This design was run with a modified .lib file in place of the original IHP SG13G2 PDK's. Gate delays, capacitances and power were changed (see the excerpt below), so these are not the results of the original IHP SG13G2. The PDK's .lef, .gds and wire RC files are unchanged.

File: src/rtl/gmii_tx_framer.sv
// GMII transmit framer: preamble/SFD insertion, short-frame padding, inter-frame gap and TX_ER on underrun.
// Define GMII_TX_FCS_EN to compute and append the IEEE 802.3 CRC-32 FCS after the payload.
module gmii_tx_framer #(
    parameter int PREAMBLE_BYTES = 7,
    parameter int IFG_BYTES      = 12,
    parameter int MIN_PAYLOAD    = 60,
    parameter int CNT_W          = 11
) (
    input  logic       clk,
    input  logic       i_reset,
    input  logic       i_valid,
    input  logic [7:0] i_data,
    input  logic       i_last,
    output logic       o_ready,
    output logic [7:0] o_txd,
    output logic       o_tx_en,
    output logic       o_tx_er,
    output logic       o_busy,
    output logic       o_frame_done,
    output logic       o_underrun
);

    typedef enum logic [2:0] {
        ST_IDLE,
        ST_PREAMBLE,
        ST_SFD,
        ST_PAYLOAD,
        ST_PAD,
`ifdef GMII_TX_FCS_EN
        ST_FCS,
`endif
        ST_IFG
    } state_t;

    localparam logic [3:0] PRE_LAST = 4'(PREAMBLE_BYTES - 1);
    localparam logic [7:0] IFG_LAST = 8'(IFG_BYTES - 1);

`ifdef GMII_TX_FCS_EN
    localparam logic [31:0] CRC_INIT = 32'hFFFF_FFFF;
    localparam logic [31:0] CRC_POLY = 32'hEDB8_8320;
    // After the last data/pad byte the frame continues with the FCS, so done waits for it.
    localparam state_t ST_TAIL   = ST_FCS;
    localparam logic   TAIL_DONE = 1'b0;

    function automatic logic [31:0] crc32_byte(input logic [31:0] crc_in, input logic [7:0] data);
        logic [31:0] c;
        c = crc_in ^ {24'h0, data};
        for (int i = 0; i < 8; i++) begin
            c = c[0] ? ((c >> 1) ^ CRC_POLY) : (c >> 1);
        end
        return c;
    endfunction
`else
    localparam state_t ST_TAIL   = ST_IFG;
    localparam logic   TAIL_DONE = 1'b1;
`endif

    state_t           state;
    logic [3:0]       pre_cnt;
    logic [7:0]       ifg_cnt;
    logic [CNT_W-1:0] byte_cnt;
    logic [CNT_W:0]   cnt_inc;
    logic [CNT_W-1:0] cnt_sat;
    logic             need_pad;
`ifdef GMII_TX_FCS_EN
    logic [31:0]      crc;
    logic [1:0]       fcs_idx;
    logic [31:0]      fcs_word;
`endif

    // The count after this cycle's byte decides whether more pad is required.
    assign cnt_inc  = {1'b0, byte_cnt} + (CNT_W + 1)'(1);
    assign cnt_sat  = (&byte_cnt) ? byte_cnt : cnt_inc[CNT_W-1:0];
    assign need_pad = int'(cnt_inc) < MIN_PAYLOAD;

    assign o_ready = (state == ST_PAYLOAD);
    assign o_busy  = (state != ST_IDLE);

`ifdef GMII_TX_FCS_EN
    assign fcs_word = ~crc;
`endif

    always_ff @(posedge clk) begin
        if (i_reset) begin
            state        <= ST_IDLE;
            pre_cnt      <= '0;
            ifg_cnt      <= '0;
            byte_cnt     <= '0;
            o_txd        <= '0;
            o_tx_en      <= 1'b0;
            o_tx_er      <= 1'b0;
            o_frame_done <= 1'b0;
            o_underrun   <= 1'b0;
`ifdef GMII_TX_FCS_EN
            crc          <= CRC_INIT;
            fcs_idx      <= '0;
`endif
        end else begin
            // NOTE: every registered output and per-state counter gets a default here, so pulses
            // last exactly one cycle and each state only overrides what it drives.
            o_txd        <= '0;
            o_tx_en      <= 1'b0;
            o_tx_er      <= 1'b0;
            o_frame_done <= 1'b0;
            o_underrun   <= 1'b0;
            pre_cnt      <= '0;
            ifg_cnt      <= '0;
`ifdef GMII_TX_FCS_EN
            fcs_idx      <= '0;
`endif
            case (state)
                ST_IDLE: begin
                    byte_cnt <= '0;
                    if (i_valid) begin
                        state <= ST_PREAMBLE;
                    end
                end

                ST_PREAMBLE: begin
                    o_txd   <= 8'h55;
                    o_tx_en <= 1'b1;
                    if (pre_cnt == PRE_LAST) begin
                        state <= ST_SFD;
                    end else begin
                        pre_cnt <= pre_cnt + 4'd1;
                    end
                end

                ST_SFD: begin
                    o_txd    <= 8'hD5;
                    o_tx_en  <= 1'b1;
                    byte_cnt <= '0;
`ifdef GMII_TX_FCS_EN
                    crc      <= CRC_INIT;
`endif
                    state    <= ST_PAYLOAD;
                end

                ST_PAYLOAD: begin
                    o_tx_en <= 1'b1;
                    if (i_valid) begin
                        o_txd    <= i_data;
                        byte_cnt <= cnt_sat;
`ifdef GMII_TX_FCS_EN
                        crc      <= crc32_byte(crc, i_data);
`endif
                        if (i_last) begin
                            if (need_pad) begin
                                state <= ST_PAD;
                            end else begin
                                state        <= ST_TAIL;
                                o_frame_done <= TAIL_DONE;
                            end
                        end
                    end else begin
                        // Source starved mid-frame: the frame is knowingly corrupted with TX_ER.
                        o_tx_er    <= 1'b1;
                        o_underrun <= 1'b1;
                    end
                end

                ST_PAD: begin
                    o_tx_en  <= 1'b1;
                    byte_cnt <= cnt_sat;
`ifdef GMII_TX_FCS_EN
                    crc      <= crc32_byte(crc, 8'h00);
`endif
                    if (!need_pad) begin
                        state        <= ST_TAIL;
                        o_frame_done <= TAIL_DONE;
                    end
                end

`ifdef GMII_TX_FCS_EN
                ST_FCS: begin
                    o_txd   <= fcs_word[8*fcs_idx +: 8];
                    o_tx_en <= 1'b1;
                    if (fcs_idx == 2'd3) begin
                        state        <= ST_IFG;
                        o_frame_done <= 1'b1;
                    end else begin
                        fcs_idx <= fcs_idx + 2'd1;
                    end
                end
`endif

                ST_IFG: begin
                    if (ifg_cnt == IFG_LAST) begin
                        state <= ST_IDLE;
                    end else begin
                        ifg_cnt <= ifg_cnt + 8'd1;
                    end
                end

                default: state <= ST_IDLE;
            endcase
        end
    end

endmodule
File: config.mk
export PLATFORM = ihp-sg13g2
export DESIGN_NAME = gmii_tx_framer
export DESIGN_NICKNAME = d
export VERILOG_FILES = /design/src/rtl/gmii_tx_framer.sv
export SDC_FILE = /design/constraint.sdc
export NUM_CORES = 1
export LEC_CHECK = 0
export BUFFER_PORTS_ARGS = -buffer_cell sg13g2_buf_1
export CORE_AREA = 18 18 101 104
export DETAILED_ROUTE_END_ITERATION = 10
export DIE_AREA = 0 0 119 122
export LIB_FILES = /design/modified/sg13g2_stdcell_typ_1p20V_25C.lib
export MAX_ROUTING_LAYER = Metal4
export PLACE_DENSITY_LB_ADDON = 0.15
export SYNTH_ARGS = -nofsm -noshare
export SYNTH_HDL_FRONTEND = slang
export SYNTH_SLANG_ARGS = --single-unit
File: constraint.sdc
create_clock -name clk -period 0.9 [get_ports clk]
set_input_delay 0 -clock clk [delete_from_list [all_inputs] [get_ports clk]]
set_output_delay 0 -clock clk [all_outputs]
set_load 0.005 [all_outputs]
File: ihp-sg13g2_excerpts/config.mk
# Excerpt of ihp-sg13g2/config.mk
# The design's config.mk overrides what is set with ?=.
export DONT_USE_CELLS += \
sg13g2_lgcp_1 \
sg13g2_sighold \
sg13g2_slgcp_1 \
sg13g2_dfrbp_2
export CORE_MARGIN ?= 17.5
export PLACE_DENSITY ?= 0.65
export MIN_ROUTING_LAYER    ?= Metal2
export MAX_ROUTING_LAYER    ?= Metal5
File: ihp-sg13g2_excerpts/tech.lef
# Excerpt of ihp-sg13g2/lef/sg13g2_tech.lef
LAYER Metal1
  TYPE ROUTING ;
  DIRECTION HORIZONTAL ;
  PITCH 0.42 ;
  WIDTH 0.16 ;
END Metal1
LAYER Metal2
  TYPE ROUTING ;
  DIRECTION VERTICAL ;
  PITCH 0.48 ;
  WIDTH 0.20 ;
END Metal2
LAYER Metal3
  TYPE ROUTING ;
  DIRECTION HORIZONTAL ;
  PITCH 0.42 ;
  WIDTH 0.20 ;
END Metal3
LAYER Metal4
  TYPE ROUTING ;
  DIRECTION VERTICAL ;
  PITCH 0.48 ;
  WIDTH 0.20 ;
END Metal4
LAYER Metal5
  TYPE ROUTING ;
  DIRECTION HORIZONTAL ;
  PITCH 0.42 ;
  WIDTH 0.20 ;
END Metal5
# Excerpt of ihp-sg13g2/lef/sg13g2_stdcell.lef
SITE CoreSite
  CLASS CORE ;
  SIZE 0.48 BY 3.78 ;
END CoreSite
File: ihp-sg13g2_excerpts/setRC.tcl
# Excerpt of ihp-sg13g2/setRC.tcl
# Resistance in kohm and capacitance in pF, per um of wire. Final timing uses extracted values instead.
set_layer_rc -layer Metal2 -resistance 2.53519E-03 -capacitance 1.69121E-04
set_layer_rc -layer Metal3 -resistance 1.54329E-03 -capacitance 1.82832E-04
set_layer_rc -layer Metal4 -resistance 6.31424E-04 -capacitance 1.66454E-04
set_layer_rc -layer Metal5 -resistance 6.84051E-04 -capacitance 8.57431E-05
set_wire_rc -signal -resistance 2.07259E-03 -capacitance 1.73072E-04
set_wire_rc -clock -resistance 2.48603E-03 -capacitance 1.44812E-04
File: ihp-sg13g2_excerpts/modified/cells.lib
/* modified .lib: these are not the original PDK's values */
/* Excerpt of the modified library that the flow read. It holds, for a selection of cell families,
   the type with the most instances after synthesis of run 1. Some cells of the worst setup path
   after synthesis of run 1 are included. Delay tables are given for some arcs of that path, cut to
   the rows and columns near its slews and loads. Of an arc's conditions, only those that set its
   delay on the path are kept. The other tables are samples, cut to their first index points.
   Everything else is left out. */
/* /design/modified/sg13g2_stdcell_typ_1p20V_25C.lib (modified) */
library (sg13g2_stdcell_typ_1p20V_25C) {
  delay_model : table_lookup;
  capacitive_load_unit (1,pf);
  leakage_power_unit : "1pW";
  time_unit : "1ns";
  voltage_unit : "1V";
  nom_voltage : 1.2;
  power_lut_template (POWER_7x7ds1) {
    variable_1 : input_transition_time;
    variable_2 : total_output_net_capacitance;
  }
  lu_table_template (TIMING_DELAY_7x7ds1) {
    variable_1 : input_net_transition;
    variable_2 : total_output_net_capacitance;
  }
  power_lut_template (passive_POWER_7x1ds1) {
    variable_1 : input_transition_time;
  }
  cell (sg13g2_a21oi_1) {
    area : 9.072;
    cell_leakage_power : 97.3055;
    pin (Y) {
      direction : "output";
      function : "!((A1*A2)+B1)";
      max_capacitance : 0.3;
      timing () {
        related_pin : "A1";
        timing_sense : negative_unate;
        timing_type : combinational;
        cell_rise (TIMING_DELAY_7x7ds1) {
          index_1 ("0.0186, 0.0966, 0.174");
          index_2 ("0.001, 0.0234, 0.039");
          values ( \
            "0.032368, 0.123305, 0.185428", \
            "0.050127, 0.145702, 0.208117", \
            "0.0598483, 0.164532, 0.227741" \
          );
        }
      }
      internal_power () {
        related_pin : "B1";
        rise_power (POWER_7x7ds1) {
          index_1 ("0.0186, 0.0966");
          index_2 ("0.001, 0.0234, 0.039");
          values ( \
            "0.00174178, 0.0020893, 0.00205724", \
            "0.00169561, 0.00189601, 0.00193331" \
          );
        }
      }
    }
    pin (A1) {
      direction : "input";
      capacitance : 0.00253169;
      rise_capacitance : 0.00250817;
      fall_capacitance : 0.00255521;
    }
    pin (A2) {
      direction : "input";
      capacitance : 0.00256157;
      rise_capacitance : 0.00260049;
      fall_capacitance : 0.00252265;
    }
    pin (B1) {
      direction : "input";
      capacitance : 0.00241776;
      rise_capacitance : 0.00247699;
      fall_capacitance : 0.00235854;
    }
  }
  cell (sg13g2_and2_1) {
    area : 9.072;
    cell_leakage_power : 147.243;
    pin (X) {
      direction : "output";
      function : "(A*B)";
      max_capacitance : 0.3;
      timing () {
        related_pin : "A";
        timing_sense : positive_unate;
        timing_type : combinational;
        cell_rise (TIMING_DELAY_7x7ds1) {
          index_1 ("0.0186, 0.0966, 0.174");
          index_2 ("0.001, 0.0234");
          values ( \
            "0.0543639, 0.110767", \
            "0.0807595, 0.137961", \
            "0.098081, 0.15596" \
          );
        }
      }
    }
    pin (A) {
      direction : "input";
      capacitance : 0.00211032;
      rise_capacitance : 0.00211183;
      fall_capacitance : 0.00210881;
    }
    pin (B) {
      direction : "input";
      capacitance : 0.00210498;
      rise_capacitance : 0.00214928;
      fall_capacitance : 0.00206067;
    }
  }
  cell (sg13g2_buf_1) {
    area : 7.2576;
    cell_leakage_power : 102.595;
    pin (X) {
      direction : "output";
      function : "A";
      max_capacitance : 0.3;
      timing () {
        related_pin : "A";
        timing_sense : positive_unate;
        timing_type : combinational;
        cell_rise (TIMING_DELAY_7x7ds1) {
          index_1 ("0.0186, 0.0966, 0.174");
          index_2 ("0.001, 0.0234");
          values ( \
            "0.0328026, 0.0761079", \
            "0.054763, 0.0984905", \
            "0.0685001, 0.112714" \
          );
        }
      }
    }
    pin (A) {
      direction : "input";
      capacitance : 0.00183335;
      rise_capacitance : 0.00185711;
      fall_capacitance : 0.00180958;
    }
  }
  cell (sg13g2_dfrbpq_1) {
    area : 48.9888;
    cell_leakage_power : 750.459;
    pin (Q) {
      direction : "output";
      function : "IQ";
      max_capacitance : 0.3;
      timing () {
        related_pin : "CLK";
        timing_sense : non_unate;
        timing_type : rising_edge;
        cell_rise (TIMING_DELAY_7x7ds1) {
          index_1 ("0.0186, 0.0966");
          index_2 ("0.001, 0.0234");
          values ( \
            "0.15006, 0.212694", \
            "0.186128, 0.249314" \
          );
        }
      }
    }
    pin (CLK) {
      direction : "input";
      capacitance : 0.00227114;
      rise_capacitance : 0.00243487;
      fall_capacitance : 0.00208012;
      internal_power () {
        rise_power (passive_POWER_7x1ds1) {
          index_1 ("0.0186, 0.0966, 0.174");
          values ( \
            "0.0107154, 0.0103407, 0.0103663" \
          );
        }
      }
    }
    pin (D) {
      direction : "input";
      capacitance : 0.00116409;
      rise_capacitance : 0.00115581;
      fall_capacitance : 0.00117237;
    }
    pin (RESET_B) {
      direction : "input";
      capacitance : 0.00417106;
      rise_capacitance : 0.0041792;
      fall_capacitance : 0.00416427;
    }
    ff (IQ,IQN) {
      clear : "RESET_B'";
      clocked_on : "CLK";
      next_state : "D";
    }
  }
  cell (sg13g2_inv_1) {
    area : 5.4432;
    cell_leakage_power : 55.4428;
    pin (Y) {
      direction : "output";
      function : "!(A)";
      max_capacitance : 0.3;
      timing () {
        related_pin : "A";
        timing_sense : negative_unate;
        timing_type : combinational;
        cell_rise (TIMING_DELAY_7x7ds1) {
          index_1 ("0.0186, 0.0966");
          index_2 ("0.001, 0.0234");
          values ( \
            "0.0197421, 0.081501", \
            "0.0382401, 0.122284" \
          );
        }
      }
    }
    pin (A) {
      direction : "input";
      capacitance : 0.00206456;
      rise_capacitance : 0.00210182;
      fall_capacitance : 0.00202731;
    }
  }
  cell (sg13g2_nand2_1) {
    area : 7.2576;
    cell_leakage_power : 70.6837;
    pin (Y) {
      direction : "output";
      function : "!(A*B)";
      max_capacitance : 0.3;
    }
    pin (A) {
      direction : "input";
      capacitance : 0.00279935;
      rise_capacitance : 0.00283981;
      fall_capacitance : 0.00275889;
    }
    pin (B) {
      direction : "input";
      capacitance : 0.00288878;
      rise_capacitance : 0.00300315;
      fall_capacitance : 0.00277439;
    }
  }
  cell (sg13g2_nand3_1) {
    area : 9.072;
    pin (Y) {
      direction : "output";
      function : "!(A*B*C)";
      max_capacitance : 0.3;
      timing () {
        related_pin : "B";
        timing_sense : negative_unate;
        timing_type : combinational;
        cell_fall (TIMING_DELAY_7x7ds1) {
          index_1 ("0.0186, 0.0966");
          index_2 ("0.001, 0.0234, 0.039");
          values ( \
            "0.0490496, 0.173552, 0.259112", \
            "0.0729568, 0.20522, 0.291212" \
          );
        }
      }
    }
    pin (A) {
      direction : "input";
      capacitance : 0.00279338;
      rise_capacitance : 0.00282827;
      fall_capacitance : 0.00275849;
    }
    pin (B) {
      direction : "input";
      capacitance : 0.00291921;
      rise_capacitance : 0.00302146;
      fall_capacitance : 0.00281695;
    }
    pin (C) {
      direction : "input";
      capacitance : 0.00288979;
      rise_capacitance : 0.00300724;
      fall_capacitance : 0.00277235;
    }
  }
  cell (sg13g2_nor2_1) {
    area : 7.2576;
    cell_leakage_power : 71.3142;
    pin (Y) {
      direction : "output";
      function : "!(A+B)";
      max_capacitance : 0.3;
      timing () {
        related_pin : "A";
        timing_sense : negative_unate;
        timing_type : combinational;
        cell_rise (TIMING_DELAY_7x7ds1) {
          index_1 ("0.0186, 0.0966");
          index_2 ("0.001, 0.0234, 0.039");
          values ( \
            "0.0255882, 0.105479, 0.160245", \
            "0.0400225, 0.124464, 0.179414" \
          );
        }
      }
      internal_power () {
        related_pin : "B";
        rise_power (POWER_7x7ds1) {
          index_1 ("0.0186, 0.0966");
          index_2 ("0.001, 0.0234");
          values ( \
            "0.00120234, 0.00142722", \
            "0.00115744, 0.00129088" \
          );
        }
      }
    }
    pin (A) {
      direction : "input";
      capacitance : 0.00237173;
      rise_capacitance : 0.0023495;
      fall_capacitance : 0.00239396;
    }
    pin (B) {
      direction : "input";
      capacitance : 0.00227687;
      rise_capacitance : 0.00233436;
      fall_capacitance : 0.00221937;
    }
  }
  cell (sg13g2_o21ai_1) {
    area : 9.072;
    cell_leakage_power : 96.2464;
    pin (Y) {
      direction : "output";
      function : "!((A1+A2)*B1)";
      max_capacitance : 0.3;
      timing () {
        related_pin : "B1";
        timing_sense : negative_unate;
        timing_type : combinational;
        when : "(!A1 * A2)";
        cell_rise (TIMING_DELAY_7x7ds1) {
          index_1 ("0.0186, 0.0966, 0.174");
          index_2 ("0.001, 0.0234");
          values ( \
            "0.0167752, 0.0664723", \
            "0.0319949, 0.0942438", \
            "0.0400079, 0.117408" \
          );
        }
      }
    }
    pin (A1) {
      direction : "input";
      capacitance : 0.00313554;
      rise_capacitance : 0.00322169;
      fall_capacitance : 0.0030494;
    }
    pin (A2) {
      direction : "input";
      capacitance : 0.00310676;
      rise_capacitance : 0.00328061;
      fall_capacitance : 0.0029329;
    }
    pin (B1) {
      direction : "input";
      capacitance : 0.00298496;
      rise_capacitance : 0.00306865;
      fall_capacitance : 0.00290127;
    }
  }
  cell (sg13g2_or2_1) {
    area : 9.072;
    pin (X) {
      direction : "output";
      function : "(A+B)";
      max_capacitance : 0.3;
      timing () {
        related_pin : "B";
        timing_sense : positive_unate;
        timing_type : combinational;
        cell_fall (TIMING_DELAY_7x7ds1) {
          index_1 ("0.0186, 0.0966, 0.174");
          index_2 ("0.001, 0.0234, 0.039");
          values ( \
            "0.0851561, 0.149287, 0.184784", \
            "0.116797, 0.181785, 0.217604", \
            "0.139239, 0.205726, 0.241776" \
          );
        }
      }
    }
    pin (A) {
      direction : "input";
      capacitance : 0.001975;
      rise_capacitance : 0.00196744;
      fall_capacitance : 0.00198255;
    }
    pin (B) {
      direction : "input";
      capacitance : 0.0018377;
      rise_capacitance : 0.00187917;
      fall_capacitance : 0.00179622;
    }
  }
  cell (sg13g2_or3_1) {
    area : 12.7008;
    pin (X) {
      direction : "output";
      function : "(A+B+C)";
      max_capacitance : 0.3;
      timing () {
        related_pin : "A";
        timing_sense : positive_unate;
        timing_type : combinational;
        cell_fall (TIMING_DELAY_7x7ds1) {
          index_1 ("0.0966, 0.174");
          index_2 ("0.001, 0.0234, 0.039");
          values ( \
            "0.158373, 0.232721, 0.270569", \
            "0.177039, 0.252558, 0.290444" \
          );
        }
      }
    }
    pin (A) {
      direction : "input";
      capacitance : 0.00207538;
      rise_capacitance : 0.00208385;
      fall_capacitance : 0.00206693;
    }
    pin (B) {
      direction : "input";
      capacitance : 0.0020221;
      rise_capacitance : 0.0020515;
      fall_capacitance : 0.0019927;
    }
    pin (C) {
      direction : "input";
      capacitance : 0.00192246;
      rise_capacitance : 0.00199951;
      fall_capacitance : 0.00184542;
    }
  }
  cell (sg13g2_or4_1) {
    area : 14.5152;
    cell_leakage_power : 95.5639;
    pin (X) {
      direction : "output";
      function : "(A+B+C+D)";
      max_capacitance : 0.3;
      timing () {
        related_pin : "C";
        timing_sense : positive_unate;
        timing_type : combinational;
        cell_fall (TIMING_DELAY_7x7ds1) {
          index_1 ("0.0186, 0.0966");
          index_2 ("0.001, 0.0234");
          values ( \
            "0.164576, 0.250348", \
            "0.189946, 0.276352" \
          );
        }
      }
    }
    pin (A) {
      direction : "input";
      capacitance : 0.00207028;
      rise_capacitance : 0.00208082;
      fall_capacitance : 0.00205974;
    }
    pin (B) {
      direction : "input";
      capacitance : 0.00199772;
      rise_capacitance : 0.0020258;
      fall_capacitance : 0.00196965;
    }
    pin (C) {
      direction : "input";
      capacitance : 0.00197151;
      rise_capacitance : 0.0020123;
      fall_capacitance : 0.00193074;
    }
    pin (D) {
      direction : "input";
      capacitance : 0.00190583;
      rise_capacitance : 0.00198926;
      fall_capacitance : 0.00182241;
    }
  }
  cell (sg13g2_tiehi) {
    area : 7.2576;
    cell_leakage_power : 60.3887;
    pin (L_HI) {
      direction : "output";
      function : "1";
    }
  }
  cell (sg13g2_xnor2_1) {
    area : 14.5152;
    cell_leakage_power : 155.814;
    pin (Y) {
      direction : "output";
      function : "!(A^B)";
      max_capacitance : 0.3;
      timing () {
        related_pin : "A";
        timing_sense : non_unate;
        timing_type : combinational;
        cell_rise (TIMING_DELAY_7x7ds1) {
          index_1 ("0.0186, 0.0966, 0.174");
          index_2 ("0.001, 0.0234");
          values ( \
            "0.0397092, 0.136083", \
            "0.0598146, 0.159566", \
            "0.0723045, 0.179848" \
          );
        }
      }
    }
    pin (A) {
      direction : "input";
      capacitance : 0.00550935;
      rise_capacitance : 0.00554188;
      fall_capacitance : 0.00547683;
    }
    pin (B) {
      direction : "input";
      capacitance : 0.00498654;
      rise_capacitance : 0.00500742;
      fall_capacitance : 0.00496567;
    }
  }
}
(results with the modified .lib)
======== After elaboration in Yosys (flattened, before gate mapping) ========
Index checks and enable logic that the tools add are counted.
word-level totals
  bits of input ports ..................... 12
  word-level logic and storage cells ...... 58
  output and inout port bits .............. 14
  register bits after elaboration ......... 37
cells by class
  magnitude comparators ................... 1
  $add $sub $neg .......................... 3
  equal/unequal tests ..................... 13
  bitwise gates (word level) .............. 3
  reduce and logical (&&, ||, !) cells .... 11
  multiplexer cells ....................... 19
operators by type and width
  kind                     number
  $pmux W11 S3             1
  $pmux W8 S3              1
  $mux W11                 2
  $mux W3                  6
  $pmux W3 S6              1
  $add A11 B1 Y12 const B  1
  $lt A12 B6 Y1 const B    1
  $ne A2 B2 Y1 const B     6
  $reduce_and A11 Y1       1
  $add A8 B1 Y8 const B    1
  $eq A8 B4 Y1 const B     1
  $mux W8                  1
  $eq A3 B2 Y1 const B     2
  $eq A3 B3 Y1 const B     2
  $mux W1                  6
  $reduce_and A6 Y1        1
  $reduce_bool A3 Y1       2
  $reduce_or A3 Y1         2
  $add A4 B1 Y4 const B    1
  $eq A4 B3 Y1 const B     1
  $reduce_or A2 Y1         2
  $reduce_or A4 Y1         1
  $eq A3 B1 Y1 const B     1
  $logic_not A3 Y1         1
  3 further kinds          5

======== Logic depth before layout (Yosys ltp) ========
Gate-level depths: netlist of run 1.
  depth after elaboration ................. 6
  gate-level depth with buffers ........... 7
  gate-level depth less buffers ........... 5

======== Worst setup path after synthesis of run 1 ========
OpenSTA, ideal clock, no wires.
  path type ............................... register -> register
  start point ............................. register byte_cnt[4]
  end point ............................... register byte_cnt[10]
  cell stages (with the launch flop) ...... 6
  clock period less this slack ............ 930 ps
  buffers on the path ..................... 0
  setup time .............................. 117 ps
  setup slack ............................. -30 ps
  data required time ...................... 783 ps
  data arrival time ....................... 814 ps
  cells stage by stage .................... dfrbpq_1 -> nand3_1 -> or3_1 -> or2_1 -> or4_1 -> o21ai_1
on the way
  longest elaborated chain between the ends .. 4
  elaborated cells on any way between the ends .. 5
  those cells by class .................... add/sub (1); mux (3); reduce/logical (1)
ends and longest elaborated chain
  what                                                          line    text
  start: declaration                                            61      logic [CNT_W-1:0] byte_cnt;
  start signal: assignment                                      143     byte_cnt <= cnt_sat;
  start signal: assignment                                      164     byte_cnt <= cnt_sat;
  $add A11 B1 Y12 / $reduce_and A11 Y1 (equally long branches)  72, 73
  $mux W11 (*)                                                  73      assign cnt_sat = (&byte_cnt) ? byte_cnt : cnt_inc[CNT_W-1:0];
  $mux W11                                                      141     if (i_valid) begin
  $pmux W11 S3 (*)                                              111     case (state)
Every way passes the cells marked *; elsewhere a longest branch is shown, timed or not. The select of a mux whose other input is x is not followed.
A chain may end at the register's enable or synchronous reset.

======== Worst setup path in the final report of run 1 ========
  start point ............................. register byte_cnt[5]
  end point ............................... register byte_cnt[10]
Same word-level chain as after synthesis.

======== The excerpt's cells in the synthesized netlist of run 1 ========
cells by type
  cell              number  total area (sq um)
  dfrbpq_1          37      1,812.6
  nor2_1            26      188.7
  nand2_1           19      137.9
  a21oi_1           16      145.2
  inv_1             12      65.3
  o21ai_1           10      90.7
  buf_1             10      72.6
  nand3_1           9       81.6
  xnor2_1           8       116.1
  and2_1            7       63.5
  or4_1             5       72.6
  or2_1             4       36.3
  or3_1             3       38.1
  tiehi             1       7.3
  other types (12)  39      424.5
  total             206     3,352.9

======== Worst setup path after synthesis of run 1, arc by arc ========
OpenSTA, ideal clock, no wires.
launch
  path type ............................... register -> register
  clock arrival at the launching flip-flop .. 0.0000 ns
arcs
  cell      arc     edge in and out  input slew (ns)  load capacitance (pF)  cell delay (ns)  arrival at the output (ns)
  dfrbpq_1  CLK->Q  rise->rise       0.0000           0.0116                 0.1709           0.1709
  nand3_1   B->Y    rise->fall       0.0554           0.0134                 0.1313           0.3023
  or3_1     A->X    fall->fall       0.1254           0.0097                 0.1944           0.4966
  or2_1     B->X    fall->fall       0.0541           0.0070                 0.1167           0.6134
  or4_1     C->X    fall->fall       0.0396           0.0029                 0.1787           0.7920
  o21ai_1   B1->Y   fall->rise       0.0414           0.0012                 0.0216           0.8136
end of the path
  data arrival time ....................... 0.8136 ns
  data required time ...................... 0.7833 ns
  setup slack ............................. -0.0303 ns

(results with the modified .lib)
==> results of run 1 <==
-- critical path, delay by kind of cell (launching register included) --
family / cells / cell delay (ns)
AOI/OAI and AO/OA: 1 / 0.02
and+or+nand+nor: 4 / 0.56
DFF: 1 / 0.18
-- Yosys cell counts, types with 3 or more instances --
library cell	number
a21oi_1	16
a22oi_1	3
and2_1	7
buf_1	10
dfrbpq_1	37
inv_1	12
nand2_1	19
nand2b_1	5
nand3_1	9
nor2_1	26
nor3_1	10
nor4_1	5
o21ai_1	10
or2_1	4
or3_1	3
or4_1	5
xnor2_1	8
xor2_1	5
-- per-stage QoR --
| step | total power (W) | hold slack [ns] | std cells |
|---|---|---|---|
| 3_3_place_gp | 0.002359 | 0.1146 | 280 |
| 2_1_floorplan | 0.002304 | 0.07460 | 242 |
| 3_5_place_dp | 0.002361 | 0.1153 | 280 |
| 5_1_grt | 0.003346 | 0.02358 | 308 |
| 4_1_cts | 0.003228 | 0.02041 | 304 |
| 6_report | 0.003213 | 0.02827 | 308 |
-- power by group --
| group | internal (W) | switching [W] | total (W) |
|---|---|---|---|
| logic | 0.0000736 | 0.0000956 | 0.000169 |
| registers | 0.00220 | 0.00000984 | 0.00221 |
| clock network | 0.000500 | 0.000335 | 0.000835 |
| total | 0.00277 | 0.000441 | 0.00321 |
-- area by class of cell --
| type | count | area (sq um) |
|---|---|---|
| tie cells | 37 | 268.5 |
| multi-input cells | 145 | 1390 |
| inverters | 12 | 65.32 |
| clock buffers | 16 | 186.9 |
| flip-flops and latches | 37 | 1818 |
| fillers | 369 | 2618 |
| repair buffers | 61 | 518.9 |
-- what timing repair did --
item                       in CTS  in global routing
setup buffers                   0                  4
resized for setup               0                  3
hold buffers                    8                  0
setup endpoints to repair       0                 10
hold endpoints to repair        8                  0
-- routing by layer --
metal   part of all wire  up-vias  global-route usage
Metal1                 -      884                   -
Metal2              0.55      646              0.1475
Metal3              0.44       18             0.08571
Metal4             0.013        0                   0
Metal5                 0        -                   -
-- sequential cells by signal, summed over array words and instances (netlist names) --
register      count
byte_cnt         11
o_underrun        1
ifg_cnt           8
pre_cnt           4
o_txd             8
o_frame_done      1
state             3
o_tx_en           1
-- worst min path at each step --
stage | startpoint | to | cells after the start | slack, ns
floorplan | i_data[1] | o_txd[1] | 1 | 0.07
global placement | i_data[1] | o_txd[1] | 2 | 0.11
detailed placement | i_data[3] | o_txd[3] | 2 | 0.12
CTS | i_reset | o_tx_en | 2 | 0.02
global route | i_reset | o_tx_en | 2 | 0.02
finish | i_reset | o_tx_en | 2 | 0.03
-- cell families after synthesis --
kind of cell,synth area share
buffers and inverters,0.04383
XOR/XNOR,0.05628
flip-flops,0.5406
AND/OR/NAND/NOR,0.2684
AO/OA/AOI/OAI,0.08871
other,0.002165
==> results.md, run 1 <==
* Arr. time, crit path at 0.89 ns
* Fin util at 0.6187
* Final setup fails at 0
* NumNets Final at 315
* Top FF cell, synth: dfrbpq_1
* Pre-CTS setup slack at 0.02518 ns
* GR Util All Layers at 0.07861
* YS warnings at 1
* DRC viols at 0
* Area contributors post-synth: dfrbpq_1 54%, nor2_1 5.6%, a21oi_1 4.3%
* CTS sink cnt at 37
* Synth cell types at 26
* Initial Util at 0.4884
* Worst setup path startpoint: byte_cnt[5]
* F_max at 1.142 GHz
* First-pass DRT Iterations at 4
* Area share of the largest cell type after synthesis at 0.5406
* Worst slew margin at 0.9245
* Synth area leader: dfrbpq_1
* Layout cell share with drive strength beyond 1 at 0.06494
* Setup ws final at 0.02441 ns
* Status: complete, no violations
* Die width at around 120 microns
* Peak supply drop at between 5000 and 6000 uV
* Vias in the first global route at 1482
* Die Ht at between 100 and 150 microns
* Dpl cell area at between 3000 and 4000 sq um
* Avg Synthesized Cell Area at 16.28 sq um
* Synthesis-stage register bit count at 37
* Routability cong. at 0.5333
* Setup TNS at 0 ns
* Antenna diode count at 0
* CTS max path bufs at 2
* Max stage delay cell, worst path: dfrbpq_1
* LEAKAGE at 190.0 nW
* CP Class: flip-flop to flip-flop
* Wirelength per Cell at 17.74 microns
* FF-to-FF Start: byte_cnt[5]
* Setup crit end: byte_cnt[10]
* Total length of routed Metal4 wires at ~70 microns
* Port Buf Inserts at 25
* Area grow syn2layout at 26.68%
* Final wirelength at between 5000 and 6000 microns
* Fin crit period at approximately 0.9 ns
* CP required at just over 0.9 ns
* Final worst-path cycle share at 0.9729
* HP Class: input pin to flip-flop
* CTS tree: built
* Final Hold Vio Count at 0
* Clock Latency Late Sink at approximately 0.13 ns
* DP HPWL at around 4000 microns
* Largest stage delay on the critical path at around 0.18 ns
* DRT iter0 DRCs at 83
* Post-synthesis sequential area ratio at 0.5406
* IO Count at 26
* Slew Viols, Final at 0
* Commonest non-fill, non-tap cells in the layout: 55 x buf_1, 37 x tiehi, 34 x dfrbpq_1
* Metal2 WL at roughly 3000 microns
* Worst Reg2Reg Path Length in Cells at 5
* Commonest non-fill, non-tap cell in the layout: buf_1
* Rows at 22
* Pwr per Cell Area at 756.5 nW/um^2
* Metal3 Routed Length at ~2400 microns
* Htree depth at 3
* Reg clk slew, reported paths at roughly 0.02 ns
* Max-fanout violation count at 0
* Fin area at approximately 4200 sq um
* Reg2Reg Setup Slack at 0.02 ns
* GR Overflow Total at 0
* Largest net degree at the start of global routing at 9
* Post-Syn Instances at 206
* Via Count at roughly 1500
* Core footprint at 6866 sq um
* Cts bufs inserted at 9
* CP Max Fanout at 3
* Worst r2r dst: byte_cnt[10]
* Maxcap violations at 0
* Antenna violations before repair at 0
* Vias per Instance at 5.026
* Die Area at 14520 sq um
* CP Capture Type: flip-flop
* Worst Skew at 0.006424 ns
* Crit path launch type: flip-flop
* Unrepaired setup endpoints after global routing: yes
* CTS Root Buffer Type: buf_4
* Tap cells at 0
* First-pass GRT wire length at 8798 microns
* Mapped cell area at 3353 sq um
* Final ANT Viol Nets at 0
* Crit-path cells: nand3_1, or3_1, or2_1, or4_1, o21ai_1
* Worst Tran Pin Value at 0.1893 ns
No activity file was read; power rests on OpenSTA's default activity.
==> run 2, diff against run 1 <==
--- a/config.mk
+++ b/config.mk
@@ -6,9 +6,11 @@
 export NUM_CORES = 1
 export LEC_CHECK = 0
 export BUFFER_PORTS_ARGS = -buffer_cell sg13g2_buf_1
-export CORE_AREA = 18 18 101 104
+export CELL_PAD_IN_SITES_DETAIL_PLACEMENT = 2
+export CELL_PAD_IN_SITES_GLOBAL_PLACEMENT = 2
+export CORE_AREA = 18 18 119 122
 export DETAILED_ROUTE_END_ITERATION = 10
-export DIE_AREA = 0 0 119 122
+export DIE_AREA = 0 0 137 140
 export LIB_FILES = /design/modified/sg13g2_stdcell_typ_1p20V_25C.lib
 export MAX_ROUTING_LAYER = Metal4
 export PLACE_DENSITY_LB_ADDON = 0.15
(results with the modified .lib)
==> run 2 against run 1 <==
  * Register-to-register slack improved by 0.02 ns
  * Worst setup slack gained 0.023 ns
  * Critical path depth unchanged
  * Sequential power is essentially flat
  * Hold slack got worse by 0.025 ns
  * Count of clock-buffer cells in the layout stayed put
  * First-iteration DRC count shrank 27%
  * Critical path type unchanged
  * Critical endpoint is now byte_cnt[9]
  * Largest power group unchanged
  * Highest routed layer unchanged
==> results.md, run 2 (synthesis gave the netlist of run 1 again) <==
* Status: complete, no violations
* CP required at approximately 0.93 ns
* GR Overflow Total at 0
* DRT iter0 DRCs at a little over 60
* Reg2Reg Setup Slack at 0.05 ns
* NumNets Final at approximately 320
* Core footprint at 10240 sq um
* Vias in the first global route at 1856
* Number of flip-flops in the largest register at 11
* Largest net degree at the start of global routing at 9
* Die width at roughly 140 microns
* Metal3 Routed Length at 2895 microns
* CP Class: flip-flop to flip-flop
* Fin cells at 315
* Total length of routed Metal4 wires at 52 microns
* F_max at 1.173 GHz
* Max-fanout violation count at 0
* Arr. time, crit path at 0.88 ns
* GR Util All Layers at 0.07389
* Routability cong. at about 0.60
* DP HPWL at ~5200 microns
* Crit path launch type: flip-flop
* Area grow syn2layout at 28.68%
* Vias per Instance at 5.149
* First-pass DRT Iterations at 4
* Antenna violations before repair at 0
* CTS tree: built
* # fillers at 692
* Cts bufs inserted at 9
* Final Hold Vio Count at 0
* Worst Skew at 0.003839 ns
* Wirelength per Cell at roughly 21 microns
* Worst Tran Pin Value at between 0.1 and 0.15 ns
* Reg clk slew, reported paths at 0.03 ns
* Tap cells at 0
* Worst Reg2Reg Path Length in Cells at 5
* Slew Viols, Final at 0
* Setup TNS at 0 ns
* Worst r2r dst: byte_cnt[9]
* CTS Root Buffer Type: buf_4
* CP Max Fanout at 3
* Htree depth at 3
* FF-to-FF Start: byte_cnt[0]
* CTS sink cnt at 37
* Maxcap violations at 0
* HP Class: input pin to flip-flop
* Initial Util at 0.3275
* Pwr per Cell Area at 752.9 nW/um^2
* Die Area at 19180 sq um
* IO Count at 26
* Most flops, register: byte_cnt
* Rows at 27
* CTS max path bufs at 2
* DRC viols at 0
* Hold path depth at 2
* CP Capture Type: flip-flop
* Final setup fails at 0
* Antenna diode count at 0
* Worst slew margin at 0.9444
* LEAKAGE at 396.9 nW
* Final worst-path cycle share at 0.9471
* Worst setup path startpoint: byte_cnt[0]
* Via Count at 1622
* Commonest non-fill, non-tap cells in the layout: 61 x buf_1, 37 x tiehi, 32 x dfrbpq_1
* Clock Latency Late Sink at 0.14 ns
* Placed insts at 288
* Fin crit period at 0.8524 ns
* Peak supply drop at 8322 uV
* Final ANT Viol Nets at 0
* Largest registers: byte_cnt (11), ifg_cnt (8), o_txd (8)
* First-pass GRT wire length at 11310 microns
* Unrepaired setup endpoints after global routing: yes
* Setup crit end: byte_cnt[9]
* Top sig layer: Metal4
* Layout cell share with drive strength beyond 1 at 0.07937
* Die Ht at 140 microns
* Port Buf Inserts at 25
* Final wirelength at ~6800 microns
* Metal2 WL at approximately 3800 microns
* Commonest non-fill, non-tap cell in the layout: buf_1
run 2: worst max-delay path, cell delays in order (launching register included):
cell and delay, ns:
dfrbpq_2 0.18, nand3_1 0.09, or3_1 0.16, or2_1 0.12
or3_1 0.16, a21oi_2 0.04
run 2: stage by stage:
| step | cell area [sq um] | power, W | setup slack (ns) | utilization | hold WS [ns] |
|---|---|---|---|---|---|
| final | 4315 | 0.003248 | 0.04759 | 0.4214 | 0.003254 |
| after floorplan | 3616 | 0.002304 | -0.02723 | - | 0.07460 |
| after CTS | 4273 | 0.003282 | 0.008335 | 0.4173 | 0.001473 |
| after global routing | 4315 | 0.003389 | -0.03580 | 0.4214 | 0.006041 |
| after global placement | 3948 | 0.002369 | 0.05062 | 0.3856 | 0.1131 |
| after detailed placement | 3948 | 0.002370 | 0.02706 | 0.3856 | 0.1141 |
run 2: layout make-up:
cell class | count | area (sq um) | share of cell area
sequential | 37 | 1822 | 0.4222
inverter | 12 | 65.32 | 0.01514
timing repair buffer | 68 | 571.5 | 0.1325
multi-input combinational | 145 | 1401 | 0.3246
clock buffer | 16 | 186.9 | 0.04331
tie | 37 | 268.5 | 0.06224
run 2: power breakdown:
| group | total, W | internal, W | switching [W] |
|---|---|---|---|
| Combinational | 0.000173 | 0.0000745 | 0.0000984 |
| Clock | 0.000867 | 0.000500 | 0.000366 |
| Sequential | 0.00221 | 0.00220 | 0.00000987 |
run 2: timing repair:
item / in CTS / in global routing
hold buffers: 8 / 0
pin swaps: 1 / 14
setup endpoints to repair: 1 / 8
setup buffers: 1 / 2
resized for setup: 0 / 10
endpoints found under the hold margin: 8 / 0
run 2: layer usage:
layer | up-vias | global-route usage
Metal5 | - | -
Metal1 | 900 | -
Metal4 | 0 | 0
Metal3 | 11 | 0.08108
Metal2 | 711 | 0.1379
run 2: worst min path at each step:
stage,slack (ns),end,start
5_1_grt,0.006,o_underrun,i_reset
3_5_place_dp,0.11,o_txd[1],i_data[1]
3_3_place_gp,0.11,o_txd[1],i_data[1]
6_report,0.003,o_underrun,i_reset
4_1_cts,0.001,o_underrun,i_reset
2_1_floorplan,0.07,o_txd[1],i_data[1]
==> run 3, diff against run 2 <==
--- a/config.mk
+++ b/config.mk
@@ -5,12 +5,12 @@
 export SDC_FILE = /design/constraint.sdc
 export NUM_CORES = 1
 export LEC_CHECK = 0
-export BUFFER_PORTS_ARGS = -buffer_cell sg13g2_buf_1
+export BUFFER_PORTS_ARGS = -buffer_cell sg13g2_buf_2
 export CELL_PAD_IN_SITES_DETAIL_PLACEMENT = 2
 export CELL_PAD_IN_SITES_GLOBAL_PLACEMENT = 2
-export CORE_AREA = 18 18 119 122
+export CORE_AREA = 30 30 131 134
 export DETAILED_ROUTE_END_ITERATION = 10
-export DIE_AREA = 0 0 137 140
+export DIE_AREA = 0 0 161 164
 export LIB_FILES = /design/modified/sg13g2_stdcell_typ_1p20V_25C.lib
 export MAX_ROUTING_LAYER = Metal4
 export PLACE_DENSITY_LB_ADDON = 0.15
(results with the modified .lib)
==> run 3 against run 2 <==
  * Via count grew 1.1%
  * Final cell count is the same
  * Clock power shrank 1%
  * Register-to-register slack lost 0.04 ns
  * Combinational power grew 8%
  * Power grew 0.14%
  * Global-route usage shrank 2.0 points
  * Flip-flop and latch count is the same
==> results.md, run 3 (synthesis gave the netlist of run 1 again) <==
* Fin cells at 315
* Clock Latency Late Sink at 0.14 ns
* Area grow syn2layout at 30.09%
* NumNets Final at 322
* Number of flip-flops in the largest register at 11
* CTS max path bufs at 2
* IO Count at 26
* Htree depth at 3
* Worst Hold Path EP: o_txd[2]
* CTS sink cnt at 37
* Die Ht at 164 microns
* Slew Viols, Final at 0
* Rows at 27
* Commonest non-fill, non-tap cell in the layout: tiehi
* Vias in the first global route at roughly 1800
* Largest stage delay on the critical path at about 0.18 ns
* First-pass DRT Iterations at 4
* Cts bufs inserted at 9
* Port Buf Inserts at 25
* Crit path launch type: flip-flop
* Setup TNS at 0 ns
* Worst Tran Pin Value at 0.1518 ns
* Hold path depth at 3
* Reg2Reg Setup Slack at 0.006 ns
* CP Capture Type: flip-flop
* Status: complete, no violations
* CP Class: flip-flop to flip-flop
* WHS at 0.01581 ns
* Antenna diode count at 0
* Commonest non-fill, non-tap cells in the layout: 37 x tiehi, 35 x buf_1, 34 x dfrbpq_1
* CTS tree: built
* Antenna violations before repair at 0
* Final wirelength at roughly 7000 microns
* Worst r2r dst: byte_cnt[10]
* HP Class: input pin to flip-flop
* CP Max Fanout at 4
* Worst Skew at just over 0.004 ns
* Unrepaired setup endpoints after global routing: yes
* Largest net degree at the start of global routing at 9
* Final Hold Vio Count at 0
* Final setup fails at 0
* Fin crit period at ~0.89 ns
* GR Util All Layers at 0.05383
* LEAKAGE at 393.4 nW
* Die Area at 26400 sq um
* Pwr per Cell Area at roughly 750 nW/um^2
* DRT iter0 DRCs at 58
* Routability cong. at approximately 0.65
* Die width at 161 microns
* Initial Util at 0.3275
* Layout cell share with drive strength beyond 1 at 0.1492
* Placed insts at 285
* Crit-path cells: nand3_1, or3_1, buf_2, o21ai_1, buf_2, buf_1, or4_1, o21ai_1
* Final worst-path cycle share at 0.9937
* Peak supply drop at 6080 uV
* Maxcap violations at 0
* GR Overflow Total at 0
* First-pass GRT wire length at 11380 microns
* Worst setup path startpoint: byte_cnt[2]
* Vias per Instance at roughly 5.2
* Tap cells at 0
* Reg clk slew, reported paths at 0.03 ns
* FF-to-FF Start: byte_cnt[2]
* Final ANT Viol Nets at 0
* Arr. time, crit path at roughly 0.9 ns
* DP HPWL at 5436 microns
* Worst Reg2Reg Path Length in Cells at 8
* F_max at 1.118 GHz
* CTS Root Buffer Type: buf_4
* DRC viols at 0
* CP required at 0.93 ns
* Wirelength per Cell at 22.53 microns
* Max-fanout violation count at 0
* Via Count at 1640
* Max stage delay cell, worst path: dfrbpq_2
* Most flops, register: byte_cnt
* Largest registers: byte_cnt (11), ifg_cnt (8), o_txd (8)
* Hold Crit Start: i_valid
* Core footprint at approximately 10000 sq um
* Worst slew margin at 0.9394
[run 3: cell types whose count changed in the layout (fill, tap and decap cells not counted)]
cell / delta
dfrbpq_2: -2
buf_1: -26
nand2_2: -1
nand2_1: +1
dfrbpq_1: +2
dlygate4sd3_1: +1
buf_2: +25
[run 3: stage by stage]
stage | utilization | worst slack (ns) | cell area, sq um | total power [W]
2_1_floorplan | - | -0.02723 | 3616 | 0.002304
3_3_place_gp | 0.3879 | 0.02397 | 3972 | 0.002378
3_5_place_dp | 0.3879 | -0.02899 | 3972 | 0.002383
4_1_cts | 0.4221 | 0.0005144 | 4322 | 0.003288
5_1_grt | 0.4260 | -0.05035 | 4362 | 0.003397
6_report | 0.4260 | 0.005640 | 4362 | 0.003253
[run 3: layout make-up]
class | count | area, sq um
fillers | 699 | 5877
flip-flops and latches | 37 | 1818
inverters | 12 | 65.32
tie cells | 37 | 268.5
clock buffers | 16 | 186.9
repair buffers | 68 | 626.0
multi-input cells | 145 | 1397
[run 3: metal layers]
layer / track usage / routed length, microns / part of all wire / up-vias
Metal5: - / 0 / 0 / -
Metal4: 0 / 7 / 0.00099 / 0
Metal3: 0.06229 / 3234 / 0.46 / 4
Metal2: 0.09645 / 3855 / 0.54 / 740
Metal1: - / - / - / 896
[run 3: report_power, final]
part	total, W	switching [W]	internal, W
combinational	0.000187	0.000102	0.0000845
sequential	0.00221	0.0000114	0.00220
clock	0.000856	0.000356	0.000500
total	0.00325	0.000470	0.00278
[run 3: worst max path at each step]
stage,endpoint,slack [ns]
after floorplan,byte_cnt[10],-0.03
after global placement,byte_cnt[10],0.02
after global routing,byte_cnt[2],-0.05
after detailed placement,byte_cnt[8],-0.03
final,byte_cnt[10],0.006
after CTS,byte_cnt[2],0.0005
[run 3: timing repair]
action	CTS	global route
hold endpoints to repair	9	0
setup buffers	2	3
setup endpoints to repair	8	9
hold buffers	9	0
gates cloned	0	0
pin swaps	3	7
gates resized for setup	0	6
[run 3: worst max-delay path, delay by kind of cell (launching register included)]
kind,cells,cell delay (ns)
AOI/OAI and AO/OA,2,0.10
buffers and inverters,3,0.17
DFF,1,0.18
and+or+nand+nor,3,0.33
